[src/rtl/hilo_ctrl.sv]
// hilo_ctrl: HI/LO holder that sequences the registered multiplier and runs a
// 1-bit/cycle restoring signed divide for the 32-bit mult/div path.
module hilo_ctrl #(
    parameter int MULT_LAT = 2,
    parameter int WIDTH    = 32
) (
    input  logic             clock_i,
    input  logic             reset_ni,
    input  logic             start_mult_i,
    input  logic             start_div_i,
    input  logic [WIDTH-1:0] a_i,
    input  logic [WIDTH-1:0] b_i,
    input  logic [WIDTH-1:0] mult_hi_i,
    input  logic [WIDTH-1:0] mult_low_i,
    output logic [WIDTH-1:0] mult_a_o,
    output logic [WIDTH-1:0] mult_b_o,
    output logic [WIDTH-1:0] hi_o,
    output logic [WIDTH-1:0] low_o,
    output logic             busy_o,
    output logic             done_o,
    output logic             div_zero_o
);
    localparam int CW = $clog2(WIDTH);
    typedef enum logic [1:0] {IDLE, MULT_WAIT, DIV_RUN, DIV_FIX} state_e;
    state_e state_q, state_d;
    logic [CW-1:0] cnt_q, cnt_d;
    logic [WIDTH-1:0] mult_a_q, mult_a_d, mult_b_q, mult_b_d, hi_q, hi_d, low_q, low_d;
    logic [WIDTH-1:0] quo_q, quo_d, dvs_q, dvs_d;
    logic [WIDTH:0] rem_q, rem_d;
    logic qneg_q, qneg_d, rneg_q, rneg_d, skip_q, skip_d, done_q, done_d, dz_q, dz_d;
    logic [WIDTH+1:0] trial;

    always_ff @(posedge clock_i) begin
        if (!reset_ni) begin
            state_q  <= IDLE;
            cnt_q    <= '0;
            mult_a_q <= '0;
            mult_b_q <= '0;
            hi_q     <= '0;
            low_q    <= '0;
            quo_q    <= '0;
            dvs_q    <= '0;
            rem_q    <= '0;
            qneg_q   <= 1'b0;
            rneg_q   <= 1'b0;
            skip_q   <= 1'b0;
            done_q   <= 1'b0;
            dz_q     <= 1'b0;
        end else begin
            state_q  <= state_d;
            cnt_q    <= cnt_d;
            mult_a_q <= mult_a_d;
            mult_b_q <= mult_b_d;
            hi_q     <= hi_d;
            low_q    <= low_d;
            quo_q    <= quo_d;
            dvs_q    <= dvs_d;
            rem_q    <= rem_d;
            qneg_q   <= qneg_d;
            rneg_q   <= rneg_d;
            skip_q   <= skip_d;
            done_q   <= done_d;
            dz_q     <= dz_d;
        end
    end

    always_comb begin
        state_d = state_q;
        case (state_q)
            IDLE:      state_d = start_mult_i ? MULT_WAIT :
                                 start_div_i  ? (b_i == '0 ? DIV_FIX : DIV_RUN) : IDLE;
            MULT_WAIT: state_d = cnt_q == '0 ? IDLE : MULT_WAIT;
            DIV_RUN:   state_d = cnt_q == '0 ? DIV_FIX : DIV_RUN;
            default:   state_d = IDLE;
        endcase
    end

    always_comb begin
        cnt_d    = cnt_q;
        mult_a_d = mult_a_q;
        mult_b_d = mult_b_q;
        hi_d     = hi_q;
        low_d    = low_q;
        quo_d    = quo_q;
        dvs_d    = dvs_q;
        rem_d    = rem_q;
        qneg_d   = qneg_q;
        rneg_d   = rneg_q;
        skip_d   = skip_q;
        dz_d     = dz_q;
        done_d   = 1'b0;
        // quo_q doubles as the dividend shift register; quotient bits enter at the bottom
        trial    = {rem_q, quo_q[WIDTH-1]} - {2'b0, dvs_q};
        case (state_q)
            IDLE: begin
                if (start_mult_i) begin
                    mult_a_d = a_i;
                    mult_b_d = b_i;
                    cnt_d    = CW'(MULT_LAT - 1);
                    dz_d     = 1'b0;
                end else if (start_div_i) begin
                    quo_d  = a_i[WIDTH-1] ? -a_i : a_i;
                    dvs_d  = b_i[WIDTH-1] ? -b_i : b_i;
                    qneg_d = a_i[WIDTH-1] ^ b_i[WIDTH-1];
                    rneg_d = a_i[WIDTH-1];
                    dz_d   = b_i == '0;
                    skip_d = b_i == '0;
                    rem_d  = '0;
                    cnt_d  = CW'(WIDTH - 1);
                end
            end
            MULT_WAIT: begin
                cnt_d = cnt_q - CW'(1);
                if (cnt_q == '0) begin
                    hi_d   = mult_hi_i;
                    low_d  = mult_low_i;
                    done_d = 1'b1;
                end
            end
            DIV_RUN: begin
                cnt_d = cnt_q - CW'(1);
                rem_d = trial[WIDTH+1] ? {rem_q[WIDTH-1:0], quo_q[WIDTH-1]} : trial[WIDTH:0];
                quo_d = {quo_q[WIDTH-2:0], ~trial[WIDTH+1]};
            end
            default: begin
                done_d = 1'b1;
                if (!skip_q) begin
                    low_d = qneg_q ? -quo_q : quo_q;
                    hi_d  = rneg_q ? -rem_q[WIDTH-1:0] : rem_q[WIDTH-1:0];
                end
            end
        endcase
    end

    assign mult_a_o   = mult_a_q;
    assign mult_b_o   = mult_b_q;
    assign hi_o       = hi_q;
    assign low_o      = low_q;
    assign busy_o     = state_q != IDLE;
    assign done_o     = done_q;
    assign div_zero_o = dz_q;
endmodule

[config.mk]
export PLATFORM = ihp-sg13g2
export DESIGN_NAME = hilo_ctrl
export DESIGN_NICKNAME = d
export VERILOG_FILES = /design/src/rtl/hilo_ctrl.sv
export SDC_FILE = /design/constraint.sdc
export NUM_CORES = 1
export LEC_CHECK = 0
export BUFFER_PORTS_ARGS = -buffer_cell sg13g2_buf_2
export CAP_MARGIN = 20
export CELL_PAD_IN_SITES_DETAIL_PLACEMENT = 2
export CELL_PAD_IN_SITES_GLOBAL_PLACEMENT = 2
export CORE_MARGIN = 20
export CORE_UTILIZATION = 37
export DETAILED_ROUTE_END_ITERATION = 7
export GPL_ROUTABILITY_DRIVEN = 0
export PLACE_DENSITY_LB_ADDON = 0.25
export SLEW_MARGIN = 15
export SYNTH_ARGS = -nofsm -noshare
export SYNTH_HDL_FRONTEND = slang
export SYNTH_SLANG_ARGS = --single-unit
[constraint.sdc]
create_clock -name clock_i -period 3.3 [get_ports clock_i]
set_input_delay 0.495 -clock clock_i [delete_from_list [all_inputs] [get_ports clock_i]]
set_output_delay 0.495 -clock clock_i [all_outputs]
set_load 0.01 [all_outputs]
==> impl_metrics.toml, run 1 <==
[clocking]
cts.sinks = 237
insertion_delay_ps = 310
cts_tree = "done"
ctsHoldBuffers = 0
cts_buffer_depth = 3
cts.repair.resized = 0
numCtsBuffers = 39
cts_setup_buffers = 0
root_buffer = "buf_8"
htree_levels = 3
clkTransAtPathRegs_ps = 30

[run]
drv_cap = 0

[critical_path]
crit_type = "reg2reg"
start_kind = "flop"
cp_common_cell = "o21ai_1"
cp_cell_sequence = "nand2b_1, a21oi_1, a221oi_1, o21ai_1, and4_1, nand3_1, a221oi_1, o21ai_1, nand2_1, buf_1, buf_1, nor3_1, o21ai_1, nand4_1"
r2r_slack_ps = 590
slowest_stage = "dfrbpq_1"
cpLargestDelayFamily = "compound AO/OA/AOI/OAI gates"
critPathBufInv = 2
rr_worst_depth = 14
cpPeakStageDelay_ps = 290
r2r-start = "rem_q[11]$_SDFFE_PN0P_"
crit_required_ps = 3480
cp_data_arrival_time_ps = 2880
worstReg2RegEnd = "rem_q[18]$_SDFFE_PN0P_"
cp-end-kind = "flop"
critPathMaxFanout = 8

[cells_and_area]
layout.nets = 2626
drive_gt1_share_pct = 13.3
antenna_cells = 0
syn2layout_area_growth_pct = 16.6
post-route-util_pct = 44.0
final_area_mm2 = 0.0332

[sta]
finalCritPeriodShare_pct = 82.0
drv_fanout = 0
drv_slew = 0
fmax_ghz = 0.369
hold_viol = 0
fin_setup_tns_ps = 0
relSlewSlack_pct = 86.4
fin_crit_ps = 2710
worst_pin_slew_ps = 342
rsz0062_at_grt = "false"
finClkSkew_ps = 9.25
finalSetupViolCount = 0

[placed_design]
dp_hpwl_um = 62700
place_area_mm2 = 0.0315
io_buffers = 262

[synthesis]
synth_cell_type_count = 39
synth_xor_area_share_pct = 9.18
synth_top_area_share_pct = 40.8
synth-compound-area-share_pct = 16.1
ys_seq_elements = 237
ys.flop_type = "dfrbpq_1"
avgSynthCellArea_um2 = 13.9
synth_comb_area_leader = "simple AND/OR/NAND/NOR gates"
yosysTopAreaCell = "dfrbpq_1"
syn-instance-count = 2052
synthTopCellsByArea = "dfrbpq_1, nand2_1, a21oi_1, xnor2_1, o21ai_1"
muxShareOfSynthArea_pct = 0.128
ys_warn_count = 1
synthSimpleGateAreaFrac_pct = 24.7
synth_area_mm2 = 0.0285
synth_seq_area_share_pct = 40.8

[global_routing]
grt_pass1_wl_um = 114000
grt_use_total_pct = 9.55
grt_max_degree = 9
grt_pass1_vias = 16000
antenna_found_initial = 0
gr-total-overflow = 0

[floorplanning]
rows = 72
die-area_mm2 = 0.101
ios = 263
die_x_um = 317
fp.coreArea_mm2 = 0.0754
die_y_um = 317
n_tap_cell = 0
initial_core_util_pct = 37.7

[pwr]
power.density_mw_per_mm2 = 243
seqPwrFrac_pct = 52.8
p_sw_w = 0.00182
p_leak_nw = 2710
clock_power_share_pct = 31.7
p_int_w = 0.00623
p_comb_share_pct = 15.5
p_sw_share_pct = 22.6
vdd_ir_drop_max_uv = 10600

[detailed_routing]
wl_metal3_um = 38100
wl_per_cell_um = 30.3
dr_wl_metal4_um = 461
wl_metal2_um = 37200
vias = 14300
routed_wl_um = 75700
firstDrtPassIters = 5
route.detailed.drc = 0
ant_nets = 0
via_per_inst = 5.73
drt_iter0_markers = 506

[run_status]
outcome = "completed"

[min_path]
hp-class = "reg2reg"
hold_depth = 2
hp-start = "hi_o[5]$_SDFFE_PN0P_"
whs_endpoint = "hi_o[5]$_SDFFE_PN0P_"
power by group through the flow:
| stage | Clock (W) | Combinational, W | Sequential (W) |
|---|---|---|---|
| after CTS | 0.00257 | 0.00126 | 0.00425 |
| after global placement | 0 | 0.00120 | 0.00428 |
| final | 0.00255 | 0.00125 | 0.00425 |
| after global routing | 0.00268 | 0.00140 | 0.00427 |
| after detailed placement | 0 | 0.00125 | 0.00428 |
| after floorplan | 0 | 0.000880 | 0.00423 |
logic make-up (layout without fill, tap and decap cells):
| group | count (synthesis) | count (layout) |
|---|---|---|
| and+or+nand+nor | 834 | 834 |
| muxes | 2 | 2 |
| DFF | 237 | 237 |
| buffers and inverters | 316 | 523 |
| other | 1 | 237 |
| AOI/OAI and AO/OA | 482 | 482 |
| xor gates and xnor gates | 180 | 180 |
cell type report:
type	instances	area, µm²
Clock buffer	42	1690
Fill cell	5218	42200
Inverter	47	259
Multi-Input combinational cell	1498	14300
Sequential cell	237	11600
Tie cell	237	1720
Timing Repair Buffer	434	3630
flip-flops by register name, summed over array words and instances, names as in the netlist:
name,cells
rem_q,33
dvs_q,32
hi_o,32
low_o,32
mult_a_o,32
mult_b_o,32
quo_q,32
cnt_q,5
state_q,2
div_zero_o,1
done_o,1
qneg_q,1
rneg_q,1
skip_q,1
synth_stat cells (14+ instances only):
cell and instances:
xnor2_1 135, dfrbpq_1 237, buf_2 37, and2_1 19
o21ai_1 180, nand2b_1 52, a21oi_1 231, inv_1 45
nor2b_1 35, nand4_1 16, buf_1 201, nor2_1 163
or4_1 15, xor2_1 45, nor3_1 61, a22oi_1 39
or2_1 14, buf_4 26, or3_1 14, nand2_1 324
nand3_1 83
worst max-delay path by stage:
stage / from / endpoint / slack [ps] / cells past startpoint
3_5_place_dp: b_i[0] / div_zero_o$_SDFFE_PN0P_ / 480 / 13
6_report: rem_q[11]$_SDFFE_PN0P_ / rem_q[18]$_SDFFE_PN0P_ / 590 / 14
5_1_grt: quo_q[0]$_SDFFE_PN0P_ / low_o[30]$_SDFFE_PN0P_ / 350 / 12
3_3_place_gp: b_i[0] / skip_q$_SDFFE_PN0P_ / 540 / 13
4_1_cts: quo_q[0]$_SDFFE_PN0P_ / low_o[30]$_SDFFE_PN0P_ / 620 / 12
2_1_floorplan: b_i[0] / div_zero_o$_SDFFE_PN0P_ / 720 / 17
stage by stage:
step | setup WS, ps | instances | power, W | hold WS, ps
after floorplan | 715 | 2288 | 0.00511 | 280
after global placement | 543 | 2453 | 0.00548 | 284
after detailed placement | 477 | 2453 | 0.00553 | 293
after CTS | 616 | 2495 | 0.00808 | 299
after global routing | 349 | 2495 | 0.00835 | 314
final | 593 | 2495 | 0.00805 | 295
per-layer routing:
layer | vias up | GRT usage, % | part of all wire (%)
Metal1 | 7595 | - | -
Metal2 | 6608 | 21.0 | 49
Metal3 | 93 | 17.5 | 50
Metal4 | 0 | 0 | 0.61
Metal5 | - | 0 | 0
worst min-delay path: cells and delay by family, from the launching register on:
family / cells / cell delay (ps)
simple gates: 1 / 40
compound gates: 1 / 50
flops: 1 / 170
placed cells by master, fill, tap and decap left out, drive strengths merged, types with 18 or more instances in the layout:
cell type,netlist,routed
buf,269,476
or2,18,18
a22oi,39,39
a21oi,237,237
inv,47,47
and2,19,19
nor2b,36,36
nor2,165,165
o21ai,180,180
nand3,83,83
xnor2,135,135
tiehi,1,237
dfrbpq,237,237
nand2,324,324
nand2b,52,52
nor3,62,62
xor2,45,45
Power figures use the tool's default switching activity.
==> run 2, diff against run 1 <==
--- a/config.mk
+++ b/config.mk
@@ -5,6 +5,7 @@
 export SDC_FILE = /design/constraint.sdc
 export NUM_CORES = 1
 export LEC_CHECK = 0
+export ABC_AREA = 1
 export BUFFER_PORTS_ARGS = -buffer_cell sg13g2_buf_2
 export CAP_MARGIN = 20
 export CELL_PAD_IN_SITES_DETAIL_PLACEMENT = 2
==> constraint.sdc (replaced) <==
create_clock -name clock_i -period 2.6 [get_ports clock_i]
set_input_delay 0.39 -clock clock_i [delete_from_list [all_inputs] [get_ports clock_i]]
set_output_delay 0.39 -clock clock_i [all_outputs]
set_load 0.01 [all_outputs]
==> run 2 against run 1 <==
Sequential share of layout area is 4.0 points lower. Global-route usage grew 5.9 points. Sequential power is 29% higher. Core utilization rose by 8.5 points. First-iteration DRC count rose to 3.3 times the previous value. Register-to-register slack got worse by 1800 ps. Die area shrank 4.5%. Via count increased by 34%. Highest routed layer is now Metal5. Synthesized cell count shrank 7.2%. Cell area rose by 13%. Fmax down 29%. The run now ends with setup timing unresolved. Largest power group unchanged. Worst hold slack lost 22 ps.
==> impl_metrics.toml, run 2 <==
[detailed_routing]
wl_metal3_um = 49100
ant_nets = 0
vias = 19200
route.detailed.drc = 0
wl_metal2_um = 61300
dr_wl_metal4_um = 11600
firstDrtPassIters = 5
wl_per_cell_um = 41.0
via_per_inst = 6.43
routed_wl_um = 122000
drt_iter0_markers = 1651

[floorplanning]
ios = 263
die-area_mm2 = 0.0962
die_y_um = 310
initial_core_util_pct = 37.8
fp.coreArea_mm2 = 0.0714
rows = 70
die_x_um = 310
n_tap_cell = 0

[synthesis]
yosysMostFrequentCell = "a21oi_1"
synth_top_area_share_pct = 43.0
yosysTopAreaCell = "dfrbpq_1"
synth_area_mm2 = 0.0270
synth_cell_type_count = 37
synthTopCellsByArea = "dfrbpq_1, a21oi_1, o21ai_1, nand2_1, xnor2_1"
netlist_top_cells_count = "a21oi_1, nand2_1, dfrbpq_1"
ys_seq_elements = 237
avgSynthCellArea_um2 = 14.2
synth_seq_area_share_pct = 43.0
ys_warn_count = 1
ys.flop_type = "dfrbpq_1"
syn-instance-count = 1904

[run]
drv_cap = 0

[cells_and_area]
syn2layout_area_growth_pct = 38.7
antenna_cells = 0
final_area_mm2 = 0.0375
fillers = 4746
final-seq-area_mm2 = 0.0116
drive_gt1_share_pct = 21.0
layout.nets = 3114
max_flop_register = "rem_q"
final_cell_mix = "buf_1, buf_2, a21oi_1, tiehi, dfrbpq_1"
largest_reg_flops = 33
final_common_cell = "buf_1"
multi_input_area_mm2 = 0.0133

[sta]
finClkSkew_ps = 16.6
fin_ws_ps = -1210
worst_pin_slew_ps = 542
rsz0062_at_grt = "true"
fmax_ghz = 0.263
hold_slack_ps = 273
relSlewSlack_pct = 78.4
drv_fanout = 0
drv_slew = 0
finalCritPeriodShare_pct = 147
finalSetupViolCount = 76
hold_viol = 0
fin_setup_tns_ps = -49420
fin_crit_ps = 3810

[critical_path]
cp-end-kind = "flop"
cp_data_arrival_time_ps = 4000
cpPeakStageDelay_ps = 260
critPathMaxFanout = 4
critPathBufInv = 2
crit_type = "reg2reg"
start_kind = "flop"
cp_common_cell = "nand2_2"
cpLargestDelayFamily = "simple AND/OR/NAND/NOR gates"
crit_required_ps = 2790
slowest_stage = "dfrbpq_2"

[clocking]
cts_tree = "done"
root_buffer = "buf_8"
cts_buffer_depth = 3
cts.sinks = 237
ctsHoldBuffers = 0
htree_levels = 3
insertion_delay_ps = 330
clkTransAtPathRegs_ps = 30
numCtsBuffers = 39

[run_status]
outcome = "finished with violations"
violations = "setup timing"

[pwr]
power.density_mw_per_mm2 = 331
total_power_w = 0.0124
vdd_ir_drop_max_uv = 8360
p_leak_nw = 2270

[placed_design]
place_area_mm2 = 0.0319
dp_hpwl_um = 64000
io_buffers = 262

[global_routing]
grt_max_degree = 9
grt_pass1_wl_um = 166000
grt_pass1_vias = 19300
grt_use_total_pct = 15.4
antenna_found_initial = 0
gr-total-overflow = 0

[min_path]
hp-class = "in2reg"
-- run 2: cell types whose count changed in the layout (fill, tap and decap cells not counted), sizes merged, moves of 23 or more --
cell	change
nor2b	-23
nand2	-53
inv	+123
nand2b	-28
nor3	-40
o21ai	+39
nand3	-34
xor2	-24
xnor2	-44
buf	+535
a21o	+52
a21oi	+88
-- run 2: cell type report --
type                    instances  area share, %
clock buffers                  42           4.50
inverters                     170           2.94
multi-input cells            1328           35.4
flip-flops and latches        237           31.0
tie cells                     237           4.59
repair buffers                969           21.6
-- run 2: kinds of logic after synthesis --
family                 Yosys count  share of synthesized area [%]
AO/OA/AOI/OAI                  666                           23.8
XOR/XNOR                       112                           6.02
buffers and inverters          338                           10.4
flip-flops                     237                           43.0
other                            1                         0.0269
AND/OR/NAND/NOR                550                           16.8
-- run 2: worst reg2reg max path: cells and delay by family, from the launching register on --
kind	cells	stage delay, ps
AO/OA/AOI/OAI	3	310
flip-flops	1	260
AND/OR/NAND/NOR	30	3000
buffers and inverters	2	140
-- run 2: timing repair --
action                                  in CTS  in global routing
pin swaps                                   24                 87
endpoints found under the setup margin      55                 84
resized for setup                           64                164
setup buffers                              370                142
-- run 2: per-layer routing --
metal | vias to the layer above | part of all wire, % | global-route usage [%]
Metal5 | - | 0.16 | 0.113
Metal4 | 21 | 9.5 | 3.70
Metal1 | 8416 | - | -
Metal3 | 1106 | 40 | 21.6
Metal2 | 9626 | 50 | 38.3
-- run 2: final timing paths --
kind,startpoint,endpoint,slack [ps],depth (start not counted)
max,rem_q[0]$_SDFFE_PN0P_,rem_q[30]$_SDFFE_PN0P_,-1210,35
min,b_i[27],mult_b_o[27]$_SDFFE_PN0P_,270,3
max reg2reg,rem_q[0]$_SDFFE_PN0P_,rem_q[30]$_SDFFE_PN0P_,-1210,35
min reg2reg,low_o[11]$_SDFFE_PN0P_,low_o[11]$_SDFFE_PN0P_,300,2
-- run 2: where the power goes --
part,internal (W),switching [W]
Clock,0.00207,0.00129
Combinational,0.00142,0.00214
Sequential,0.00531,0.000177
Total,0.00880,0.00361
-- run 2: through the flow --
step | utilization [%] | worst slack (ps) | instances
after CTS | 51.2 | -326 | 2979
after global placement | 44.7 | -306 | 2568
final | 52.5 | -1210 | 2983
after floorplan | - | -66.5 | 2140
after detailed placement | 44.7 | -475 | 2568
after global routing | 52.5 | -1320 | 2983
==> run 3, diff against run 2 <==
--- a/config.mk
+++ b/config.mk
@@ -8,10 +8,8 @@
 export ABC_AREA = 1
 export BUFFER_PORTS_ARGS = -buffer_cell sg13g2_buf_2
 export CAP_MARGIN = 20
-export CELL_PAD_IN_SITES_DETAIL_PLACEMENT = 2
-export CELL_PAD_IN_SITES_GLOBAL_PLACEMENT = 2
 export CORE_MARGIN = 20
-export CORE_UTILIZATION = 37
+export CORE_UTILIZATION = 45
 export DETAILED_ROUTE_END_ITERATION = 7
 export GPL_ROUTABILITY_DRIVEN = 0
 export PLACE_DENSITY_LB_ADDON = 0.25
==> run 3 against run 2 <==
The run still ends with setup timing unresolved. Clock skew down 4.7 ps. Worst setup slack better by 760 ps. Register-to-register slack better by 760 ps. Core utilization up 6.9 points. Clock-buffer cell count unchanged. Total power down 11%. Clock power down 5%. Sequential power down 0.7%. Flip-flop and latch count unchanged. Die area down 16%. First-iteration DRC count down 57%. Critical endpoint is now rem_q[5]$_SDFFE_PN0P_. Largest cell class unchanged.
==> impl_metrics.toml, run 3 (synthesis gave the netlist of run 2 again) <==
[global_routing]
gr-total-overflow = 0
grt_max_degree = 9
antenna_found_initial = 0
grt_pass1_wl_um = 96300
grt_use_total_pct = 10.1
grt_pass1_vias = 14800

[cells_and_area]
max_flop_register = "rem_q"
layout.nets = 2847
layout.cells.non_filler = 2716
final_cell_mix = "buf_1, a21oi_1, buf_2, tiehi, dfrbpq_1"
drive_gt1_share_pct = 19.8
final_common_cell = "buf_1"
largest_reg_flops = 33
fillers = 3302
multi_input_area_mm2 = 0.0130
syn2layout_area_growth_pct = 30.3
final-seq-area_mm2 = 0.0116
antenna_cells = 0

[placed_design]
io_buffers = 262
dp.cells = 2560
dp_slack_ps = -384
dp_hpwl_um = 52600

[sta]
relSlewSlack_pct = 82.1
worst_pin_slew_ps = 448
rsz0062_at_grt = "true"
hold_viol = 0
fin_ws_ps = -449
fin_setup_tns_ps = -9290
fin_crit_ps = 3050
finalCritPeriodShare_pct = 117
hold_slack_ps = 297
finClkSkew_ps = 12.0
drv_fanout = 0
finalSetupViolCount = 47
drv_slew = 0
fmax_ghz = 0.328

[detailed_routing]
via_per_inst = 5.49
wl_per_cell_um = 24.6
route.detailed.drc = 0
vias = 14900
firstDrtPassIters = 5
routed_wl_um = 66900
ant_nets = 0
drt_iter0_markers = 706

[pwr]
power.density_mw_per_mm2 = 312
p_leak_nw = 1700
vdd_ir_drop_max_uv = 9530

[floorplanning]
die-area_mm2 = 0.0812
n_tap_cell = 0
initial_core_util_pct = 45.6
fp.coreArea_mm2 = 0.0592
rows = 64
die_y_um = 285
ios = 263
die_x_um = 285

[critical_path]
start_kind = "flop"
cp_common_cell = "buf_1"
cpLargestDelayFamily = "buffers and inverters"
crit_type = "reg2reg"
cpPeakStageDelay_ps = 250
cp-end-kind = "flop"
critPathMaxFanout = 4
slowest_stage = "dfrbpq_2"
cp_data_arrival_time_ps = 3220
crit_required_ps = 2770
critPathBufInv = 28

[run_status]
outcome = "finished with violations"
violations = "setup timing"

[clocking]
cts.sinks = 237
insertion_delay_ps = 300
ctsHoldBuffers = 0
cts_tree = "done"
numCtsBuffers = 39
htree_levels = 3
cts_buffer_depth = 3
root_buffer = "buf_8"
clkTransAtPathRegs_ps = 30

[min_path]
hp-class = "in2reg"

[run]
drv_cap = 0
-- run 3: changes by cell type in the layout (fill, tap and decap cells not counted), moves of 4 or more --
cell / delta
buf_1: -244
a21oi_1: +26
a21oi_2: -26
nand2_1: +21
nand2_2: -21
buf_2: -18
nor2_1: +9
nor2_2: -9
buf_4: -4
-- run 3: tightest hold or removal path: cells and delay by family --
kind / cells / cell delay [ps]
buffers and inverters: 2 / 120
AO/OA/AOI/OAI: 1 / 50
-- run 3: worst paths after layout --
path	cells after the start	to	slack [ps]	start
hold reg to reg	2	hi_o[21]$_SDFFE_PN0P_	300	hi_o[21]$_SDFFE_PN0P_
setup / recovery	37	rem_q[5]$_SDFFE_PN0P_	-450	rem_q[0]$_SDFFE_PN0P_
setup reg to reg	37	rem_q[5]$_SDFFE_PN0P_	-450	rem_q[0]$_SDFFE_PN0P_
hold / removal	3	mult_b_o[30]$_SDFFE_PN0P_	300	b_i[30]
-- run 3: report_power, final --
group,internal [W],switching (W)
clock network,0.00207,0.00113
registers,0.00531,0.000136
logic,0.00102,0.00133
total,0.00840,0.00260
-- run 3: through the flow --
step           area, µm²  power (W)  util, %
3_5_place_dp       31900    0.00743     53.8
6_report           35200     0.0110     59.4
4_1_cts            33700     0.0107     56.9
3_3_place_gp       31900    0.00739     53.8
5_1_grt            35200     0.0114     59.4
2_1_floorplan      28800    0.00671        -
-- run 3: metal layers --
metal	global-route usage [%]	part of all wire, %	up-vias	routed length, µm
Metal1	-	-	7874	-
Metal2	21.1	46	6677	30800
Metal3	19.1	50	364	33700
Metal4	0.186	3.5	4	2340
Metal5	0	0.064	-	43
-- run 3: final cells by class --
type,count,share of cell area [%]
multi-input cells,1328,36.9
flip-flops and latches,237,33.0
repair buffers,702,17.2
tie cells,237,4.89
clock buffers,42,4.80
inverters,170,3.18
-- run 3: what timing repair did --
item	in CTS	in global routing
pin swaps	11	50
resized for setup	25	115
setup buffers	5	115
endpoints found under the setup margin	48	65
endpoints found under the hold margin	0	0
